$ cat config.mk
export PLATFORM = ihp-sg13g2
export DESIGN_NAME = ram_access_ctrl
export DESIGN_NICKNAME = d
export VERILOG_FILES = /design/src/rtl/ram_ctrl_pkg.sv /design/src/rtl/ram_ctrl_addr_gen.sv /design/src/rtl/ram_access_ctrl.sv
export SDC_FILE = /design/constraint.sdc
export NUM_CORES = 1
export LEC_CHECK = 0
export BUFFER_PORTS_ARGS = -buffer_cell sg13g2_buf_2
export CORE_UTILIZATION = 30
export CTS_CLUSTER_DIAMETER = 50
export DETAILED_ROUTE_END_ITERATION = 8
export SETUP_SLACK_MARGIN = 0.05
export SLEW_MARGIN = 25
export SYNTH_ARGS = -nofsm -noshare
export SYNTH_HDL_FRONTEND = slang
export SYNTH_SLANG_ARGS = --single-unit
export TNS_END_PERCENT = 10
$ cat constraint.sdc
create_clock -name clk -period 1.2 [get_ports clk]
set_clock_uncertainty 0.2 [all_clocks]
set_input_delay 0.06 -clock clk [delete_from_list [all_inputs] [get_ports clk]]
set_output_delay 0.06 -clock clk [all_outputs]
set_load 0.02 [all_outputs]
$ cat src/rtl/ram_ctrl_pkg.sv
// Shared types and defaults for the RAM access controller.
// Burst support is enabled by defining RAM_CTRL_BURST_EN.
package ram_ctrl_pkg;

  localparam int ADDR_W_DEF = 4;
  localparam int DATA_W_DEF = 8;
  localparam int DEPTH_DEF  = 4;
  localparam int LEN_W      = 2;

  typedef logic [LEN_W-1:0] len_t;

  typedef enum logic [2:0] {
    IDLE,
    WRITE,
    RD_ISSUE,
    RD_WAIT,
    RD_RESP
  } state_t;

endpackage

$ cat src/rtl/ram_ctrl_addr_gen.sv
// Burst address register with wrap at DEPTH-1 and a remaining-beat
// counter; last is high while the current beat is the final one.
module ram_ctrl_addr_gen
  import ram_ctrl_pkg::*;
#(
  parameter int ADDR_W = ADDR_W_DEF,
  parameter int DEPTH  = DEPTH_DEF
) (
  input  logic              clk,
  input  logic              rst_n,
  input  logic              load,
  input  logic              step,
  input  logic [ADDR_W-1:0] start,
  input  len_t              len,
  output logic [ADDR_W-1:0] addr,
  output logic              last
);

  localparam logic [ADDR_W-1:0] TOP = ADDR_W'(DEPTH - 1);

  len_t cnt;

  always_ff @(posedge clk or negedge rst_n) begin
    if (!rst_n) begin
      addr <= '0;
      cnt  <= '0;
    end else if (load) begin
      addr <= start;
      cnt  <= len;
    end else if (step) begin
      addr <= (addr == TOP) ? '0 : addr + 1'b1;
      cnt  <= cnt - 1'b1;
    end
  end

  assign last = (cnt == '0);

endmodule

$ cat src/rtl/ram_access_ctrl.sv
// Command-driven RAM access controller: write/read bursts with wrap.
// Define RAM_CTRL_BURST_EN to honour req_len; otherwise single beats.
module ram_access_ctrl
  import ram_ctrl_pkg::*;
#(
  parameter int ADDR_W = ADDR_W_DEF,
  parameter int DATA_W = DATA_W_DEF,
  parameter int DEPTH  = DEPTH_DEF
) (
  input  logic              clk,
  input  logic              rst_n,
  input  logic              req_valid,
  output logic              req_ready,
  input  logic              req_wr,
  input  logic [ADDR_W-1:0] req_addr,
  input  logic [1:0]        req_len,
  input  logic              wd_valid,
  output logic              wd_ready,
  input  logic [DATA_W-1:0] wd_data,
  output logic              rsp_valid,
  input  logic              rsp_ready,
  output logic [DATA_W-1:0] rsp_data,
  output logic              rsp_last,
  output logic              done,
  output logic              err,
  output logic              ram_en,
  output logic              ram_wr,
  output logic [ADDR_W-1:0] ram_addr,
  output logic [DATA_W-1:0] ram_wdata,
  input  logic [DATA_W-1:0] ram_rdata
);

  localparam logic [ADDR_W:0] DEPTH_L = (ADDR_W + 1)'(DEPTH);

  state_t            state, state_nxt;
  len_t              len_eff;
  logic [ADDR_W-1:0] addr;
  logic              last;
  logic              load, step;
  logic              done_set, err_set;
  logic              capture;
  logic              addr_ok;

`ifdef RAM_CTRL_BURST_EN
  assign len_eff = req_len;
`else
  logic len_unused;
  assign len_unused = ^req_len;
  assign len_eff    = '0;
`endif

  assign addr_ok   = ({1'b0, req_addr} < DEPTH_L);
  assign req_ready = rst_n && (state == IDLE);

  ram_ctrl_addr_gen #(
    .ADDR_W(ADDR_W),
    .DEPTH (DEPTH)
  ) u_addr_gen (
    .clk  (clk),
    .rst_n(rst_n),
    .load (load),
    .step (step),
    .start(req_addr),
    .len  (len_eff),
    .addr (addr),
    .last (last)
  );

  always_ff @(posedge clk or negedge rst_n) begin
    if (!rst_n) begin
      state    <= IDLE;
      rsp_data <= '0;
      done     <= 1'b0;
      err      <= 1'b0;
    end else begin
      state <= state_nxt;
      done  <= done_set;
      err   <= err_set;
      if (capture) rsp_data <= ram_rdata;
    end
  end

  always_comb begin
    state_nxt = state;
    load      = 1'b0;
    step      = 1'b0;
    done_set  = 1'b0;
    err_set   = 1'b0;
    capture   = 1'b0;
    wd_ready  = 1'b0;
    rsp_valid = 1'b0;
    ram_en    = 1'b0;
    ram_wr    = 1'b0;
    ram_addr  = '0;
    ram_wdata = '0;
    unique case (state)
      IDLE: begin
        if (req_valid) begin
          if (!addr_ok) begin
            err_set = 1'b1;
          end else begin
            load      = 1'b1;
            state_nxt = req_wr ? WRITE : RD_ISSUE;
          end
        end
      end
      WRITE: begin
        wd_ready = 1'b1;
        if (wd_valid) begin
          ram_en    = 1'b1;
          ram_wr    = 1'b1;
          ram_addr  = addr;
          ram_wdata = wd_data;
          if (last) begin
            done_set  = 1'b1;
            state_nxt = IDLE;
          end else begin
            step = 1'b1;
          end
        end
      end
      RD_ISSUE: begin
        ram_en    = 1'b1;
        ram_addr  = addr;
        state_nxt = RD_WAIT;
      end
      RD_WAIT: begin
        capture   = 1'b1;
        state_nxt = RD_RESP;
      end
      RD_RESP: begin
        rsp_valid = 1'b1;
        if (rsp_ready) begin
          if (last) begin
            done_set  = 1'b1;
            state_nxt = IDLE;
          end else begin
            step      = 1'b1;
            state_nxt = RD_ISSUE;
          end
        end
      end
      default: state_nxt = IDLE;
    endcase
  end

  // Counter only moves on a handshake, so this holds while stalled.
  assign rsp_last = (state == RD_RESP) && last;

endmodule

$ cat ihp-sg13g2_excerpts/config.mk
# Some lines of ihp-sg13g2/config.mk
# A value set with ?= is a default, which the design's own settings replace.
export DONT_USE_CELLS += \
sg13g2_lgcp_1 \
sg13g2_sighold \
sg13g2_slgcp_1 \
sg13g2_dfrbp_2
export IO_PLACER_V ?= Metal2
export IO_PLACER_H ?= Metal3
export CORE_MARGIN ?= 17.5
export PLACE_DENSITY ?= 0.65
export MIN_ROUTING_LAYER    ?= Metal2
export MAX_ROUTING_LAYER    ?= Metal5
$ cat ihp-sg13g2_excerpts/tech.lef
# Some lines of ihp-sg13g2/lef/sg13g2_tech.lef
LAYER Metal1
  TYPE ROUTING ;
  DIRECTION HORIZONTAL ;
  PITCH 0.42 ;
  WIDTH 0.16 ;
END Metal1
LAYER Metal2
  TYPE ROUTING ;
  DIRECTION VERTICAL ;
  PITCH 0.48 ;
  WIDTH 0.20 ;
END Metal2
LAYER Metal3
  TYPE ROUTING ;
  DIRECTION HORIZONTAL ;
  PITCH 0.42 ;
  WIDTH 0.20 ;
END Metal3
LAYER Metal4
  TYPE ROUTING ;
  DIRECTION VERTICAL ;
  PITCH 0.48 ;
  WIDTH 0.20 ;
END Metal4
LAYER Metal5
  TYPE ROUTING ;
  DIRECTION HORIZONTAL ;
  PITCH 0.42 ;
  WIDTH 0.20 ;
END Metal5
# Some lines of ihp-sg13g2/lef/sg13g2_stdcell.lef
SITE CoreSite
  CLASS CORE ;
  SIZE 0.48 BY 3.78 ;
END CoreSite
$ cat ihp-sg13g2_excerpts/setRC.tcl
# Some lines of ihp-sg13g2/setRC.tcl
# Resistance in kohm and capacitance in pF, per um of wire. Final timing uses extracted values instead.
set_layer_rc -layer Metal2 -resistance 2.53519E-03 -capacitance 1.69121E-04
set_layer_rc -layer Metal3 -resistance 1.54329E-03 -capacitance 1.82832E-04
set_layer_rc -layer Metal4 -resistance 6.31424E-04 -capacitance 1.66454E-04
set_layer_rc -layer Metal5 -resistance 6.84051E-04 -capacitance 8.57431E-05
set_wire_rc -signal -resistance 2.07259E-03 -capacitance 1.73072E-04
set_wire_rc -clock -resistance 2.48603E-03 -capacitance 1.44812E-04
$ cat ihp-sg13g2_excerpts/cells.lib
/* Parts of the Liberty data used for synthesis and timing (excerpt, values as in the source). It
   holds, for a selection of cell families, the type with the most total area after synthesis (run
   1). It also covers part of the worst setup path after layout (run 1). Some of that path's arcs
   have their delay table, with only the index points near the path's slews and loads. The other
   tables are samples, cut to their first index points. Other cells, attributes and tables are
   omitted. */
/* ihp-sg13g2/lib/sg13g2_stdcell_typ_1p20V_25C.lib */
library (sg13g2_stdcell_typ_1p20V_25C) {
  delay_model : table_lookup;
  capacitive_load_unit (1,pf);
  leakage_power_unit : "1pW";
  time_unit : "1ns";
  voltage_unit : "1V";
  nom_temperature : 25;
  nom_voltage : 1.2;
  operating_conditions (sg13g2_stdcell_typ_1p20V_25C) {
    process : 1;
    temperature : 25;
    voltage : 1.2;
  }
  lu_table_template (TIMING_DELAY_7x7ds1) {
    variable_1 : input_net_transition;
    variable_2 : total_output_net_capacitance;
  }
  power_lut_template (passive_POWER_7x1ds1) {
    variable_1 : input_transition_time;
  }
  cell (sg13g2_and2_1) {
    area : 9.072;
    cell_leakage_power : 137.61;
    pin (X) {
      direction : "output";
      function : "(A*B)";
      max_capacitance : 0.3;
    }
    pin (A) {
      direction : "input";
      capacitance : 0.00254256;
      rise_capacitance : 0.00254437;
      fall_capacitance : 0.00254074;
    }
    pin (B) {
      direction : "input";
      capacitance : 0.00253612;
      rise_capacitance : 0.0025895;
      fall_capacitance : 0.00248274;
    }
  }
  cell (sg13g2_buf_2) {
    area : 9.072;
    pin (X) {
      direction : "output";
      function : "A";
      max_capacitance : 0.6;
      timing () {
        related_pin : "A";
        timing_sense : positive_unate;
        timing_type : combinational;
        cell_rise (TIMING_DELAY_7x7ds1) {
          index_1 ("0.0186, 0.0966, 0.174");
          index_2 ("0.001, 0.0468");
          values ( \
            "0.0560683, 0.126202", \
            "0.0935084, 0.164723", \
            "0.117733, 0.190429" \
          );
        }
      }
    }
    pin (A) {
      direction : "input";
      capacitance : 0.00261926;
      rise_capacitance : 0.002663;
      fall_capacitance : 0.00257552;
    }
  }
  cell (sg13g2_dfrbpq_1) {
    area : 48.9888;
    cell_leakage_power : 510.516;
    pin (Q) {
      direction : "output";
      function : "IQ";
      max_capacitance : 0.3;
    }
    pin (CLK) {
      direction : "input";
      capacitance : 0.00276968;
      rise_capacitance : 0.00296935;
      fall_capacitance : 0.00253673;
      internal_power () {
        rise_power (passive_POWER_7x1ds1) {
          index_1 ("0.0186, 0.0966");
          values ( \
            "0.0110468, 0.0106605" \
          );
        }
      }
    }
    pin (D) {
      direction : "input";
      capacitance : 0.00141962;
      rise_capacitance : 0.00140953;
      fall_capacitance : 0.00142972;
    }
    pin (RESET_B) {
      direction : "input";
      capacitance : 0.00508666;
      rise_capacitance : 0.00509659;
      fall_capacitance : 0.00507838;
    }
    ff (IQ,IQN) {
      clear : "RESET_B'";
      clocked_on : "CLK";
      next_state : "D";
    }
  }
  cell (sg13g2_dfrbpq_2) {
    area : 50.8032;
    pin (Q) {
      direction : "output";
      function : "IQ";
      max_capacitance : 0.6;
      timing () {
        related_pin : "CLK";
        timing_sense : non_unate;
        timing_type : rising_edge;
        cell_rise (TIMING_DELAY_7x7ds1) {
          index_1 ("0.0186, 0.0966");
          index_2 ("0.001, 0.0468");
          values ( \
            "0.167479, 0.239245", \
            "0.205028, 0.276785" \
          );
        }
      }
    }
    pin (CLK) {
      direction : "input";
      capacitance : 0.00277906;
      rise_capacitance : 0.00297907;
      fall_capacitance : 0.00254571;
    }
    pin (D) {
      direction : "input";
      capacitance : 0.00142328;
      rise_capacitance : 0.00141333;
      fall_capacitance : 0.00143324;
    }
    pin (RESET_B) {
      direction : "input";
      capacitance : 0.00513072;
      rise_capacitance : 0.00514108;
      fall_capacitance : 0.00512209;
    }
    ff (IQ,IQN) {
      clear : "RESET_B'";
      clocked_on : "CLK";
      next_state : "D";
    }
  }
  cell (sg13g2_inv_1) {
    area : 5.4432;
    cell_leakage_power : 63.0032;
    pin (Y) {
      direction : "output";
      function : "!(A)";
      max_capacitance : 0.3;
    }
    pin (A) {
      direction : "input";
      capacitance : 0.00286745;
      rise_capacitance : 0.0029192;
      fall_capacitance : 0.00281571;
    }
  }
  cell (sg13g2_mux2_1) {
    area : 18.144;
    cell_leakage_power : 246.339;
    pin (X) {
      direction : "output";
      function : "(!S*A0)+(S*A1)";
      max_capacitance : 0.3;
    }
    pin (A0) {
      direction : "input";
      capacitance : 0.00278055;
      rise_capacitance : 0.00282301;
      fall_capacitance : 0.00273808;
    }
    pin (A1) {
      direction : "input";
      capacitance : 0.00288461;
      rise_capacitance : 0.0029269;
      fall_capacitance : 0.00284232;
    }
    pin (S) {
      direction : "input";
      capacitance : 0.00505031;
      rise_capacitance : 0.00509659;
      fall_capacitance : 0.00500403;
    }
  }
  cell (sg13g2_nand2_2) {
    area : 10.8864;
    pin (Y) {
      direction : "output";
      function : "!(A*B)";
      max_capacitance : 0.6;
      timing () {
        related_pin : "A";
        timing_sense : negative_unate;
        timing_type : combinational;
        cell_fall (TIMING_DELAY_7x7ds1) {
          index_1 ("0.0186, 0.0966, 0.174");
          index_2 ("0.001, 0.0468, 0.078");
          values ( \
            "0.027759, 0.128487, 0.194985", \
            "0.0486642, 0.169885, 0.237191", \
            "0.0604594, 0.205843, 0.277278" \
          );
        }
      }
    }
    pin (A) {
      direction : "input";
      capacitance : 0.00559162;
      rise_capacitance : 0.00568422;
      fall_capacitance : 0.00549903;
    }
    pin (B) {
      direction : "input";
      capacitance : 0.00571313;
      rise_capacitance : 0.00595231;
      fall_capacitance : 0.00547395;
    }
  }
  cell (sg13g2_nor3_1) {
    area : 9.072;
    cell_leakage_power : 95.0841;
    pin (Y) {
      direction : "output";
      function : "!(A+B+C)";
      max_capacitance : 0.3;
    }
    pin (A) {
      direction : "input";
      capacitance : 0.00301098;
      rise_capacitance : 0.00297013;
      fall_capacitance : 0.00305182;
    }
    pin (B) {
      direction : "input";
      capacitance : 0.00302226;
      rise_capacitance : 0.00301265;
      fall_capacitance : 0.00303188;
    }
    pin (C) {
      direction : "input";
      capacitance : 0.00289876;
      rise_capacitance : 0.00297618;
      fall_capacitance : 0.00282134;
    }
  }
  cell (sg13g2_nor3_2) {
    area : 16.3296;
    pin (Y) {
      direction : "output";
      function : "!(A+B+C)";
      max_capacitance : 0.6;
      timing () {
        related_pin : "C";
        timing_sense : negative_unate;
        timing_type : combinational;
        cell_rise (TIMING_DELAY_7x7ds1) {
          index_1 ("0.0186, 0.0966");
          index_2 ("0.001, 0.0468");
          values ( \
            "0.0462979, 0.253526", \
            "0.0695274, 0.282839" \
          );
        }
      }
    }
    pin (A) {
      direction : "input";
      capacitance : 0.00575969;
      rise_capacitance : 0.00569391;
      fall_capacitance : 0.00582547;
    }
    pin (B) {
      direction : "input";
      capacitance : 0.0057518;
      rise_capacitance : 0.00575015;
      fall_capacitance : 0.00575344;
    }
    pin (C) {
      direction : "input";
      capacitance : 0.00557185;
      rise_capacitance : 0.00574315;
      fall_capacitance : 0.00540054;
    }
  }
}
-- After elaboration in Yosys (flattened, before gate mapping)
Index checks and enable logic that the tools add are counted.
- flip-flop bits (word level): 19
- bits in latches: 0
- RAM bits: 0
- ROM bits: 0
- input bits: 28
- output and inout bits: 28
- logic and storage cells: 62
- memories: 0
- add/subtract/negate cells: 2
- multiply operators: 0
- div/mod/pow operators: 0
- $lt $le $gt $ge: 1
- equal/unequal tests: 10
- shifts and indexed selects: 0
- multiplexer cells: 37
- bitwise logic cells: 0
- reduce and logical (&&, ||, !) cells: 6
- operators by type and width (cell ; count):
    $mux W1 ; 17
    $mux W4 ; 4
    $mux W8 ; 2
    $mux W3 ; 5
    $pmux W3 S5 ; 1
    $ne A2 B2 Y1 const B ; 5
    $mux W2 ; 4
    $pmux W4 S2 ; 1
    $eq A3 B2 Y1 const B ; 2
    $pmux W1 S2 ; 3
    $reduce_and A5 Y1 ; 1
    $add A4 B1 Y4 const B ; 1
    $eq A4 B2 Y1 const B ; 1
    $lt A4 B3 Y1 const B ; 1
    $eq A3 B1 Y1 const B ; 1
    $eq A3 B3 Y1 const B ; 1
    $logic_not A3 Y1 ; 1
    $logic_and A1 B1 Y1 ; 2
    $logic_not A2 Y1 ; 1
    $reduce_bool A2 Y1 ; 1
    $sub A2 B1 Y2 const B ; 1

-- Longest topological paths before layout
Gate-level depths: netlist (run 1).
- depth in word-level cells: 6
- depth in mapped cells: 5
- gate-level depth less buffers: 4

-- Hierarchy
Synthesis (run 1) repeated with hierarchy kept, for this count alone.
- cells, all modules: 102
- area total of the unflattened synthesis: 1812.5 µm²
- modules (own cells, without submodules) (module ; instances ; cells an instance ; area an instance (µm²) ; sequential area each (µm²)):
    ram_access_ctrl ; 1 ; 72 ; 1268.2 ; 636.9
    ram_ctrl_addr_gen ; 1 ; 30 ; 544.3 ; 293.9

-- Least setup slack after synthesis (run 1)
No wires, ideal clock.
- path type: reg2reg
- start: register state[0]
- end: register u_addr_gen.addr[3]
- library setup time: 0.118 ns
- arrival: 0.946 ns
- required time: 0.882 ns
- setup slack: -0.064 ns
- cell stages (with the launch flop): 6
- path buffers: 1
- clock period less this slack: 1.264 ns
- cells stage by stage: dfrbpq_1 > buf_8 > nand3b_1 > a221oi_1 > nand3_1 > mux2_1
- cells in the longest elaborated chain, start to end: 3
- elaborated cells between the ends (all ways): 7
- those cells by class: eq/ne (2); mux (3); reduce/logical (2)
- RTL lines (element ; RTL line ; source):
    start, declared ; ram_access_ctrl.sv:35 ; state_t state, state_nxt;
    start signal, assigned ; ram_access_ctrl.sv:76 ; state <= state_nxt;
    $eq A3 B3 Y1 (tied with other cells) ; ram_access_ctrl.sv:96 ; unique case (state)
    $pmux W1 S2 / $mux W1 (equally long branches) ; ram_access_ctrl.sv:96 ;
    $reduce_bool A2 Y1 (no source line) / $mux W4 (equally long branches) ; n/a ;
    end signal, assigned ; ram_ctrl_addr_gen.sv:28 ; addr <= start;
    end signal, assigned ; ram_ctrl_addr_gen.sv:31 ; addr <= (addr == TOP) ? '0 : addr + 1'b1;
    end, declared ; ram_ctrl_addr_gen.sv:15 ; output logic [ADDR_W-1:0] addr,
Parallel ways exist; a longest one is shown, timed or not.
A chain may end at the register's enable or synchronous reset.

-- Worst setup path in the final report (run 1)
- start: register state[0]
- end: output ram_wdata[2]
- cells in the longest elaborated chain, start to end: 2
- RTL lines (element ; RTL line ; source):
    $eq A3 B1 Y1 ; ram_access_ctrl.sv:96 ;
    $mux W8 ; ram_access_ctrl.sv:96 ;
    end, declared ; ram_access_ctrl.sv:29 ; output logic [DATA_W-1:0] ram_wdata,
No other way between the ends.

-- Cells and area after synthesis (run 1), for the excerpt's cell types
- instances and area (library cell ; count ; total area (µm²)):
    dfrbpq_1 ; 19 ; 930.8
    mux2_1 ; 10 ; 181.4
    and2_1 ; 15 ; 136.1
    nor3_1 ; 7 ; 63.5
    inv_1 ; 10 ; 54.4
    other types (16) ; 43 ; 433.6
    total ; 104 ; 1799.8

-- Cell delays on the worst setup path of the routed design (run 1)
Extracted parasitics: loads include the wires, and delays are computed at the effective capacitance, not at the whole load.
- path type: reg2out
- clock arrival at the launching flip-flop: 0.1848 ns
- arcs (library cell ; timing arc ; transitions ; wire delay to the input (ns) ; slew at the input (ns) ; output load (pF) ; arc delay (ns) ; arrival at the output (ns)):
    dfrbpq_2 ; CLK->Q ; rise->rise ; 0.0000 ; 0.0393 ; 0.0177 ; 0.2036 ; 0.3884
    buf_8 ; A->X ; rise->rise ; 0.0001 ; 0.0485 ; 0.0222 ; 0.0786 ; 0.4671
    nand2_2 ; A->Y ; rise->fall ; 0.0003 ; 0.0254 ; 0.0105 ; 0.0508 ; 0.5182
    nor3_2 ; C->Y ; fall->rise ; 0.0001 ; 0.0434 ; 0.0138 ; 0.1118 ; 0.6301
    buf_8 ; A->X ; rise->rise ; 0.0002 ; 0.1194 ; 0.0289 ; 0.1120 ; 0.7423
    and2_1 ; B->X ; rise->rise ; 0.0003 ; 0.0317 ; 0.0065 ; 0.0931 ; 0.8357
    buf_2 ; A->X ; rise->rise ; 0.0001 ; 0.0390 ; 0.0261 ; 0.1042 ; 0.9400
- arrival: 0.9404 ns
- required time: 0.9400 ns
- setup slack: -0.0004 ns

==> results.sh, run 1 <==
export IMPL_synth_top_area_share_pct=51.7
export IMPL_tightestPinTransition_ns=0.199
export IMPL_insertion_delay_ns=0.19
export IMPL_fin_crit_sh_pct=100
export IMPL_hold_viol=0
export IMPL_post_dp_cell_area_um2=2350
export IMPL_grt_usage_pct=5.16
export IMPL_cts_buffer_depth=2
export IMPL_power_density_nw_per_um2=880
export IMPL_dp_hpwl_mm=3.38
export IMPL_final_util_pct=49.9
export IMPL_seq_area_frac_synth_pct=51.7
export IMPL_htreeDepth=2
export IMPL_drv_fanout=0
export IMPL_ys_seq_elements=19
export IMPL_max_freq_mhz=833
export IMPL_totalPowerFinal_mw=2.55
export IMPL_die_h_um=112
export IMPL_die_area_um2=12600
export IMPL_syn_num_nets=132
export IMPL_fin_nets=222
export IMPL_top_usage_layer="Metal2"
export IMPL_period_needed_ns=1.20
export IMPL_netlist_area_um2=1800
export IMPL_yosysMostFrequentCell="dfrbpq_1"
export IMPL_wl_mm=4.49
export IMPL_final_max_slew_viol_count=0
export IMPL_row_count=20
export IMPL_die_w_um=112
export IMPL_status="finished with violations"
export IMPL_crit_arrival_ns=0.94
export IMPL_pin_count=56
export IMPL_vdd_drop_max_mv=3.98
export IMPL_wl_metal4_um=0
export IMPL_cp_start_kind="register"
export IMPL_path_class="register to output port"
export IMPL_end_kind="output port"
export IMPL_synth_main_ff_cell="dfrbpq_1"
export IMPL_first_global_vias=1078
export IMPL_place_congestion=0.610
export IMPL_rsz0062_at_grt="true"
export IMPL_first_pass_iters=4
export IMPL_post_drt_wl_per_cell_um=23.3
export IMPL_grt_use_metal2_pct=12.5
export IMPL_setup_viol=1
export IMPL_synth_top_cells_by_count="19 x dfrbpq_1, 15 x and2_1, 10 x inv_1, 10 x mux2_1, 8 x nor2_1"
export IMPL_taps=0
export IMPL_syn2layout_area_growth_pct=61.0
export IMPL_drt_iter0_markers=52
export IMPL_clockRootBuffer="buf_4"
export IMPL_postRouteAntennaNets=0
export IMPL_synth_cells=104
export IMPL_wl_metal2_mm=2.37
export IMPL_coreArea_um2=5810
export IMPL_finalInstanceArea_um2=2900
export IMPL_max_cap_viol_count=0
export IMPL_ys_types=21
export IMPL_cts_buffers=5
export IMPL_nFillCells=337
export IMPL_grt_pass1_wl_mm=7.16
export IMPL_yosysWarnings=1
export IMPL_r2r_end="u_addr_gen.addr[3]$_DFFE_PN0P_"
export IMPL_portBuffers=53
export IMPL_cts_sinks=19
export IMPL_cts_tree="built"
export IMPL_timing_hold_ws_ns=0.00746
export IMPL_violations="negative setup slack"
export IMPL_required_ns=0.94
export IMPL_reg2regPathDepth=5
export IMPL_metal3_usage_pct=8.61
export IMPL_crit_start="state[0]$_DFFE_PN0P_"
export IMPL_yosysTopAreaCell="dfrbpq_1"
export IMPL_cp_endpoint="ram_wdata[2]"
export IMPL_path_max_fanout=8
export IMPL_synth_area_top_cells="dfrbpq_1 52%, mux2_1 10%, and2_1 7.6%, nor3_1 3.5%, nor2_1 3.2%"
export IMPL_syn_area_per_cell_um2=17.3
export IMPL_grtUsagemetal4_pct=0
export IMPL_drive_above_1_share_pct=38.9
export IMPL_antenna_found_initial=0
export IMPL_clk_pin_slew_ns=0.04
export IMPL_diodes=0
export IMPL_wl_metal3_mm=2.12
export IMPL_r2r_start="state[2]$_DFFE_PN0P_"
export IMPL_leakage_nw=207
export IMPL_remaining_drc_errors=0
export IMPL_finalWorstSetupSlack_ns=-0.000427
export IMPL_vias=962
export IMPL_ff2ff_setup_slack_ns=0.02
export IMPL_grt_max_degree=9
export IMPL_grt_overflow_total=0
export IMPL_viasPerCell=4.98
export IMPL_relSlewSlack_pct=92.1
export IMPL_start_util_pct=31.0
export IMPL_hold_class="input port to register"
-- cell type report --
type | count | area [um2] | share of cell area, %
clock buffers | 5 | 72.6 | 2.50
clock inverters | 1 | 5.44 | 0.188
inverters | 10 | 54.4 | 1.88
multi-input cells | 71 | 789 | 27.2
flip-flops and latches | 19 | 936 | 32.3
repair buffers | 87 | 1040 | 35.9
-- logic make-up after synthesis --
group	share of synthesized area [%]
XOR/XNOR	0.806
buffers and inverters	5.54
AND/OR/NAND/NOR	23.7
flip-flops	51.7
AO/OA/AOI/OAI	8.16
multiplexers	10.1
-- critical path, cell delays in order, from the launching register on --
cell	delay [ns]
dfrbpq_2	0.20
buf_8	0.08
nand2_2	0.05
nor3_2	0.11
buf_8	0.11
and2_1	0.09
buf_2	0.10
-- worst min path at each step --
stage | cells after the start | slack, ns | end | from
global placement | 2 | 0.02 | state[2]$_DFFE_PN0P_ | rsp_ready
CTS | 4 | 0.003 | done$_DFF_PN0_ | rsp_ready
floorplan | 1 | -0.06 | state[2]$_DFFE_PN0P_ | rsp_ready
detailed placement | 2 | 0.03 | state[2]$_DFFE_PN0P_ | rsp_ready
finish | 4 | 0.007 | done$_DFF_PN0_ | rsp_ready
global route | 4 | 0.04 | done$_DFF_PN0_ | rsp_ready
-- cells in the final DEF (no fill, tap or decap) --
master,count
a21o_1,2
a21oi_1,4
a221oi_1,2
a22oi_1,1
and2_1,15
and3_1,2
and4_1,1
buf_1,7
buf_2,51
buf_4,8
buf_8,8
dfrbpq_1,16
dfrbpq_2,3
dlygate4sd3_1,18
inv_1,11
mux2_1,9
mux2_2,1
nand2_1,2
nand2_2,1
nand3_1,5
nand3b_1,3
nor2_1,6
nor2_2,2
nor3_1,6
nor3_2,1
nor4_1,1
o21ai_1,5
or3_1,1
xnor2_1,1
-- metal layers --
metal / part of all wire [%] / up-vias
Metal5: 0 / -
Metal4: 0 / 0
Metal3: 47 / 0
Metal2: 53 / 416
Metal1: - / 546
-- what timing repair did --
action / in CTS / in global routing
hold buffers: 18 / 0
endpoints found under the setup margin: 30 / 30
pin swaps: 9 / 7
gates cloned: 0 / 0
resized for setup: 15 / 6
setup buffers: 2 / 1
hold endpoints to repair: 19 / 0
-- sequential cells by signal, summed over array words and instances (netlist names) --
register,cells
done,1
err,1
rsp_data,8
state,3
u_addr_gen.addr,4
u_addr_gen.cnt,2
-- power breakdown --
part,internal [mW],total (mW),switching (mW)
sequential,1.17,1.26,0.0884
combinational,0.520,0.994,0.473
clock,0.155,0.297,0.141
-- metrics by stage --
stage               setup slack, ns  std cells   TNS (ns)
floorplan                   -0.0519        104     -0.118
detailed placement          0.00705        166          0
finish                    -0.000427        193  -0.000427
global placement             0.0155        166          0
global route                -0.0832        193     -0.973
CTS                         -0.0169        192    -0.0357
Note: power is estimated with default switching activity, not from simulation.
==> inputs of run 2 (changes only) <==
- CELL_PAD_IN_SITES_DETAIL_PLACEMENT: default -> 0
- CELL_PAD_IN_SITES_GLOBAL_PLACEMENT: default -> 1
- PLACE_DENSITY_LB_ADDON: default -> 0.1
==> run 2 against run 1 <==
  * The run still ends with negative setup slack unresolved
  * Sequential cell count is the same
  * Wire length shrank 0.65%
  * Die area is the same
  * Count of clock-buffer cells in the layout is the same
  * Utilization shrank 0.72 points
  * Register-to-register slack is essentially flat
  * Setup slack lost 0.025 ns
  * Critical path depth is the same
  * Combinational power is essentially flat
  * Critical endpoint is now ram_addr[2]
  * Largest power group unchanged
  * Highest routed layer is now Metal4
==> results.sh, run 2 (same netlist as run 1, synthesis figures left out) <==
export IMPL_status="finished with violations"
export IMPL_violations="negative setup slack"
export IMPL_end_kind="output port"
export IMPL_dp_hpwl_mm=3.51
export IMPL_regMostFlops="rsp_data"
export IMPL_path_max_fanout=5
export IMPL_cts_sinks=19
export IMPL_clk_pin_slew_ns=0.04
export IMPL_grt_max_degree=9
export IMPL_antenna_found_initial=0
export IMPL_regArea_um2=936
export IMPL_die_area_um2=12600
export IMPL_totalPowerFinal_mw=2.54
export IMPL_remaining_drc_errors=0
export IMPL_die_h_um=112
export IMPL_grt_overflow_total=0
export IMPL_crit_arrival_ns=0.97
export IMPL_mostFrequentLayoutCells="56 x buf_2, 17 x dlygate4sd3_1, 16 x dfrbpq_1, 15 x and2_1, 11 x inv_1"
export IMPL_nFillCells=358
export IMPL_viasPerCell=5.24
export IMPL_grt_usage_pct=5.14
export IMPL_hold_start="rsp_ready"
export IMPL_layout_commonest_cell="buf_2"
export IMPL_coreArea_um2=5810
export IMPL_final_util_pct=49.2
export IMPL_tns_ns=-0.210
export IMPL_finalInstanceArea_um2=2860
export IMPL_diodes=0
export IMPL_post_dp_cell_area_um2=2370
export IMPL_required_ns=0.94
export IMPL_r2r_start="state[2]$_DFFE_PN0P_"
export IMPL_pin_count=56
export IMPL_drv_fanout=0
export IMPL_vdd_drop_max_mv=4.36
export IMPL_wl_mm=4.46
export IMPL_first_global_vias=1091
export IMPL_row_count=20
export IMPL_taps=0
export IMPL_postRouteAntennaNets=0
export IMPL_final_max_slew_viol_count=0
export IMPL_drive_above_1_share_pct=39.7
export IMPL_period_needed_ns=1.23
export IMPL_largest_registers="rsp_data: 8 flops, u_addr_gen.addr: 4 flops, state: 3 flops"
export IMPL_rsz0062_at_grt="true"
export IMPL_clockRootBuffer="buf_4"
export IMPL_setup_viol=11
export IMPL_placed_cells=169
export IMPL_place_congestion=0.523
export IMPL_grt_pass1_wl_mm=6.98
export IMPL_drt_iter0_markers=67
export IMPL_die_w_um=112
export IMPL_cts_buffers=5
export IMPL_htreeDepth=2
export IMPL_final_cells=194
export IMPL_max_cap_viol_count=0
export IMPL_largest_reg_flops=8
export IMPL_cp_start_kind="register"
export IMPL_syn2layout_area_growth_pct=58.7
export IMPL_start_util_pct=31.0
export IMPL_path_class="register to output port"
export IMPL_hold_viol=0
export IMPL_multi_input_area_um2=804
export IMPL_portBuffers=53
export IMPL_finalWorstSetupSlack_ns=-0.0255
export IMPL_crit_start="state[0]$_DFFE_PN0P_"
export IMPL_cts_tree="built"
export IMPL_insertion_delay_ns=0.19
export IMPL_power_density_nw_per_um2=891
export IMPL_tightestPinTransition_ns=0.215
export IMPL_relSlewSlack_pct=91.4
export IMPL_max_freq_mhz=816
export IMPL_vias=1016
export IMPL_cts_buffer_depth=2
export IMPL_post_drt_wl_per_cell_um=23.0
export IMPL_fin_nets=223
export IMPL_hold_class="input port to register"
export IMPL_first_pass_iters=4
export IMPL_leakage_nw=204
export IMPL_fin_crit_sh_pct=102
==> run 2: changes by cell type in the layout (fill, tap and decap cells not counted) <==
| cell | change |
|---|---|
| buf_1 | +2 |
| nor3_1 | -2 |
| buf_8 | -3 |
| buf_2 | +5 |
| buf_4 | -2 |
| dlygate4sd3_1 | -1 |
| nor3_2 | +2 |
==> run 2: per-layer routing <==
metal	track usage, %	vias up	routed length, um
Metal1	-	549	-
Metal4	0	0	34
Metal5	0	-	0
Metal3	7.71	12	1790
Metal2	13.6	455	2640
==> run 2: worst max-delay path, cell delays in order, from the launching register on <==
cell and delay, ns:
dfrbpq_2 0.20, buf_8 0.08, nand2_2 0.06, mux2_2 0.17
buf_1 0.08, nor3_2 0.07, buf_2 0.11
==> run 2: path summary, 6_finish.rpt <==
path	endpoint	slack, ns	depth (start not counted)
setup / recovery	ram_addr[2]	-0.03	6
hold / removal	done$_DFF_PN0_	0.02	4
setup reg to reg	u_addr_gen.addr[3]$_DFFE_PN0P_	0.01	5
hold reg to reg	done$_DFF_PN0_	0.10	1
max in group asynchronous	rsp_data[2]$_DFFE_PN0P_	0.26	3
min in group asynchronous	state[2]$_DFFE_PN0P_	0.28	2
==> run 2: stage by stage <==
step / hold slack (ns) / setup WS [ns]
after global routing: 0.0576 / -0.112
after global placement: 0.0278 / -0.00759
after floorplan: -0.0584 / -0.0519
final: 0.0206 / -0.0255
after detailed placement: 0.0441 / -0.000608
after CTS: 0.0211 / -0.0348
==> run 2: final cells by class <==
| cell class | count | share of cell area, % |
|---|---|---|
| clock inverter | 1 | 0.191 |
| timing repair buffer | 88 | 34.4 |
| inverter | 10 | 1.91 |
| sequential | 19 | 32.8 |
| multi-input combinational | 71 | 28.1 |
| clock buffer | 5 | 2.54 |
==> run 2: timing repair <==
item	4_1_cts	5_1_grt
setup buffers	2	0
endpoints found under the setup margin	29	30
hold endpoints to repair	19	0
hold buffers	17	0
resized for setup	16	4
cloned	0	0
pin swaps	6	3
==> run 2: report_power, final <==
group / total (mW) / internal [mW] / switching, mW
sequential: 1.25 / 1.17 / 0.0842
combinational: 0.992 / 0.509 / 0.483
clock: 0.299 / 0.156 / 0.143
total: 2.54 / 1.83 / 0.710
==> inputs of run 3 (changes only) <==
- clock period: 1.2 -> 1.6 ns (I/O delays scaled with it)
==> run 3 against run 2 <==
  * The flow now finishes without violations
  * Worst hold slack hardly changed
  * Sequential power is 25% lower
  * Combinational power is 36% lower
  * Clock power is 24% lower
  * Critical path depth is 1 higher
  * Via count is 5.3% lower
  * First-iteration DRC count is 10% lower
  * Critical endpoint is now u_addr_gen.addr[3]$_DFFE_PN0P_
  * Largest power group unchanged
==> results.sh, run 3 (same netlist as run 1, synthesis figures left out) <==
export IMPL_start_util_pct=31.0
export IMPL_antenna_found_initial=0
export IMPL_end_kind="register"
export IMPL_taps=0
export IMPL_cts_tree="built"
export IMPL_crit_family="buffers and inverters"
export IMPL_postRouteAntennaNets=0
export IMPL_period_needed_ns=1.40
export IMPL_die_h_um=112
export IMPL_status="finished clean"
export IMPL_crit_slowest_cell="dlygate4sd3_1"
export IMPL_hold_viol=0
export IMPL_largest_registers="rsp_data: 8 flops, u_addr_gen.addr: 4 flops, state: 3 flops"
export IMPL_wl_metal3_mm=2.05
export IMPL_drv_fanout=0
export IMPL_row_count=20
export IMPL_max_freq_mhz=714
export IMPL_syn2layout_area_growth_pct=47.6
export IMPL_regMostFlops="rsp_data"
export IMPL_die_w_um=112
export IMPL_portBuffers=53
export IMPL_relSlewSlack_pct=90.9
export IMPL_tightestPinTransition_ns=0.228
export IMPL_largest_reg_flops=8
export IMPL_fin_nets=215
export IMPL_wl_mm=4.26
export IMPL_wl_metal4_um=6
export IMPL_clockRootBuffer="buf_4"
export IMPL_cts_buffer_depth=2
export IMPL_post_dp_cell_area_um2=2320
export IMPL_hold_class="input port to register"
export IMPL_viasPerCell=5.17
export IMPL_rsz0062_at_grt="false"
export IMPL_fin_crit_sh_pct=87.5
export IMPL_cts_sinks=19
export IMPL_cts_post_setup_buffers_inserted=0
export IMPL_drt_iter0_markers=60
export IMPL_final_cells=186
export IMPL_cp_buffers_inverters=3
export IMPL_grt_max_degree=9
export IMPL_leakage_nw=213
export IMPL_mostFrequentLayoutCells="54 x buf_2, 19 x dfrbpq_1, 16 x dlygate4sd3_1, 15 x and2_1, 11 x inv_1"
export IMPL_layout_commonest_cell="buf_2"
export IMPL_placed_cells=164
export IMPL_place_congestion=0.604
export IMPL_first_pass_iters=4
export IMPL_final_max_slew_viol_count=0
export IMPL_required_ns=1.47
export IMPL_clk_pin_slew_ns=0.04
export IMPL_drive_above_1_share_pct=31.7
export IMPL_wl_metal2_mm=2.20
export IMPL_crit_arrival_ns=1.27
export IMPL_die_area_um2=12600
export IMPL_grt_usage_pct=5.03
export IMPL_cp_start_kind="input port"
export IMPL_insertion_delay_ns=0.19
export IMPL_grt_overflow_total=0
export IMPL_post_drt_wl_per_cell_um=22.9
export IMPL_htreeDepth=2
export IMPL_tns_ns=0
export IMPL_vias=962
export IMPL_coreArea_um2=5810
export IMPL_setup_viol=0
export IMPL_dp_hpwl_mm=3.34
export IMPL_remaining_drc_errors=0
export IMPL_diodes=0
export IMPL_max_stage_delay_ns=0.34
export IMPL_path_cells="dlygate4sd3_1 > buf_2 > nand3b_1 > a221oi_1 > buf_1 > nand3_1 > mux2_1"
export IMPL_cts_buffers=5
export IMPL_grt_pass1_wl_mm=6.79
export IMPL_pin_count=56
export IMPL_vdd_drop_max_mv=3.23
export IMPL_path_class="input port to register"
export IMPL_first_global_vias=1061
export IMPL_max_cap_viol_count=0
export IMPL_finalInstanceArea_um2=2660
export IMPL_path_max_fanout=6
export IMPL_power_density_nw_per_um2=677
run 3: cell types whose count changed in the layout (fill, tap and decap cells not counted), sizes merged:
cell / previous run / this run
buf: 76 / 69
dlygate4sd3: 17 / 16
run 3: repair_timing:
action / CTS / global route
gates resized for setup: 0 / 1
hold buffers: 16 / 0
hold endpoints to repair: 19 / 0
setup endpoints to repair: 0 / 1
run 3: area by class of cell:
class                           instances  area, um2
Fill cell                             364       3150
Sequential cell                        19        931
Timing Repair Buffer                   80        824
Multi-Input combinational cell         71        769
Clock buffer                            5       72.6
Inverter                               10       54.4
Clock inverter                          1       5.44
run 3: worst register-to-register path, stage delays in order (launching register included):
cell	delay, ns
dfrbpq_1	0.26
nand3b_1	0.16
a221oi_1	0.18
buf_1	0.18
nand3_1	0.12
mux2_1	0.16
run 3: worst paths after layout:
check,start,to,slack (ns),depth (start not counted)
setup / recovery,rsp_ready,u_addr_gen.addr[3]$_DFFE_PN0P_,0.20,7
hold / removal,req_addr[3],err$_DFF_PN0_,0.02,4
setup reg to reg,state[2]$_DFFE_PN0P_,u_addr_gen.addr[3]$_DFFE_PN0P_,0.23,5
hold reg to reg,u_addr_gen.cnt[1]$_DFFE_PN0P_,done$_DFF_PN0_,0.11,1
max in group asynchronous,rst_n,rsp_data[2]$_DFFE_PN0P_,0.59,3
min in group asynchronous,rst_n,state[2]$_DFFE_PN0P_,0.31,2
run 3: per-stage QoR:
stage | setup slack, ns | total power, mW | hold slack (ns) | util [%]
detailed placement | 0.278 | 1.56 | 0.0471 | 39.9
floorplan | 0.321 | 1.32 | -0.0384 | -
finish | 0.200 | 1.80 | 0.0208 | 45.8
global route | 0.0925 | 1.91 | 0.0443 | 45.8
global placement | 0.289 | 1.56 | 0.0551 | 39.9
CTS | 0.162 | 1.82 | 0.0153 | 45.7
run 3: where the power goes:
| group | total [mW] | internal [mW] | switching (mW) |
|---|---|---|---|
| sequential | 0.934 | 0.872 | 0.0614 |
| combinational | 0.636 | 0.302 | 0.334 |
| clock | 0.227 | 0.117 | 0.110 |
run 3: metal layers:
| layer | share of wire [%] | track usage [%] |
|---|---|---|
| Metal5 | 0 | 0 |
| Metal4 | 0.14 | 0 |
| Metal3 | 48 | 8.44 |
| Metal2 | 52 | 12.1 |
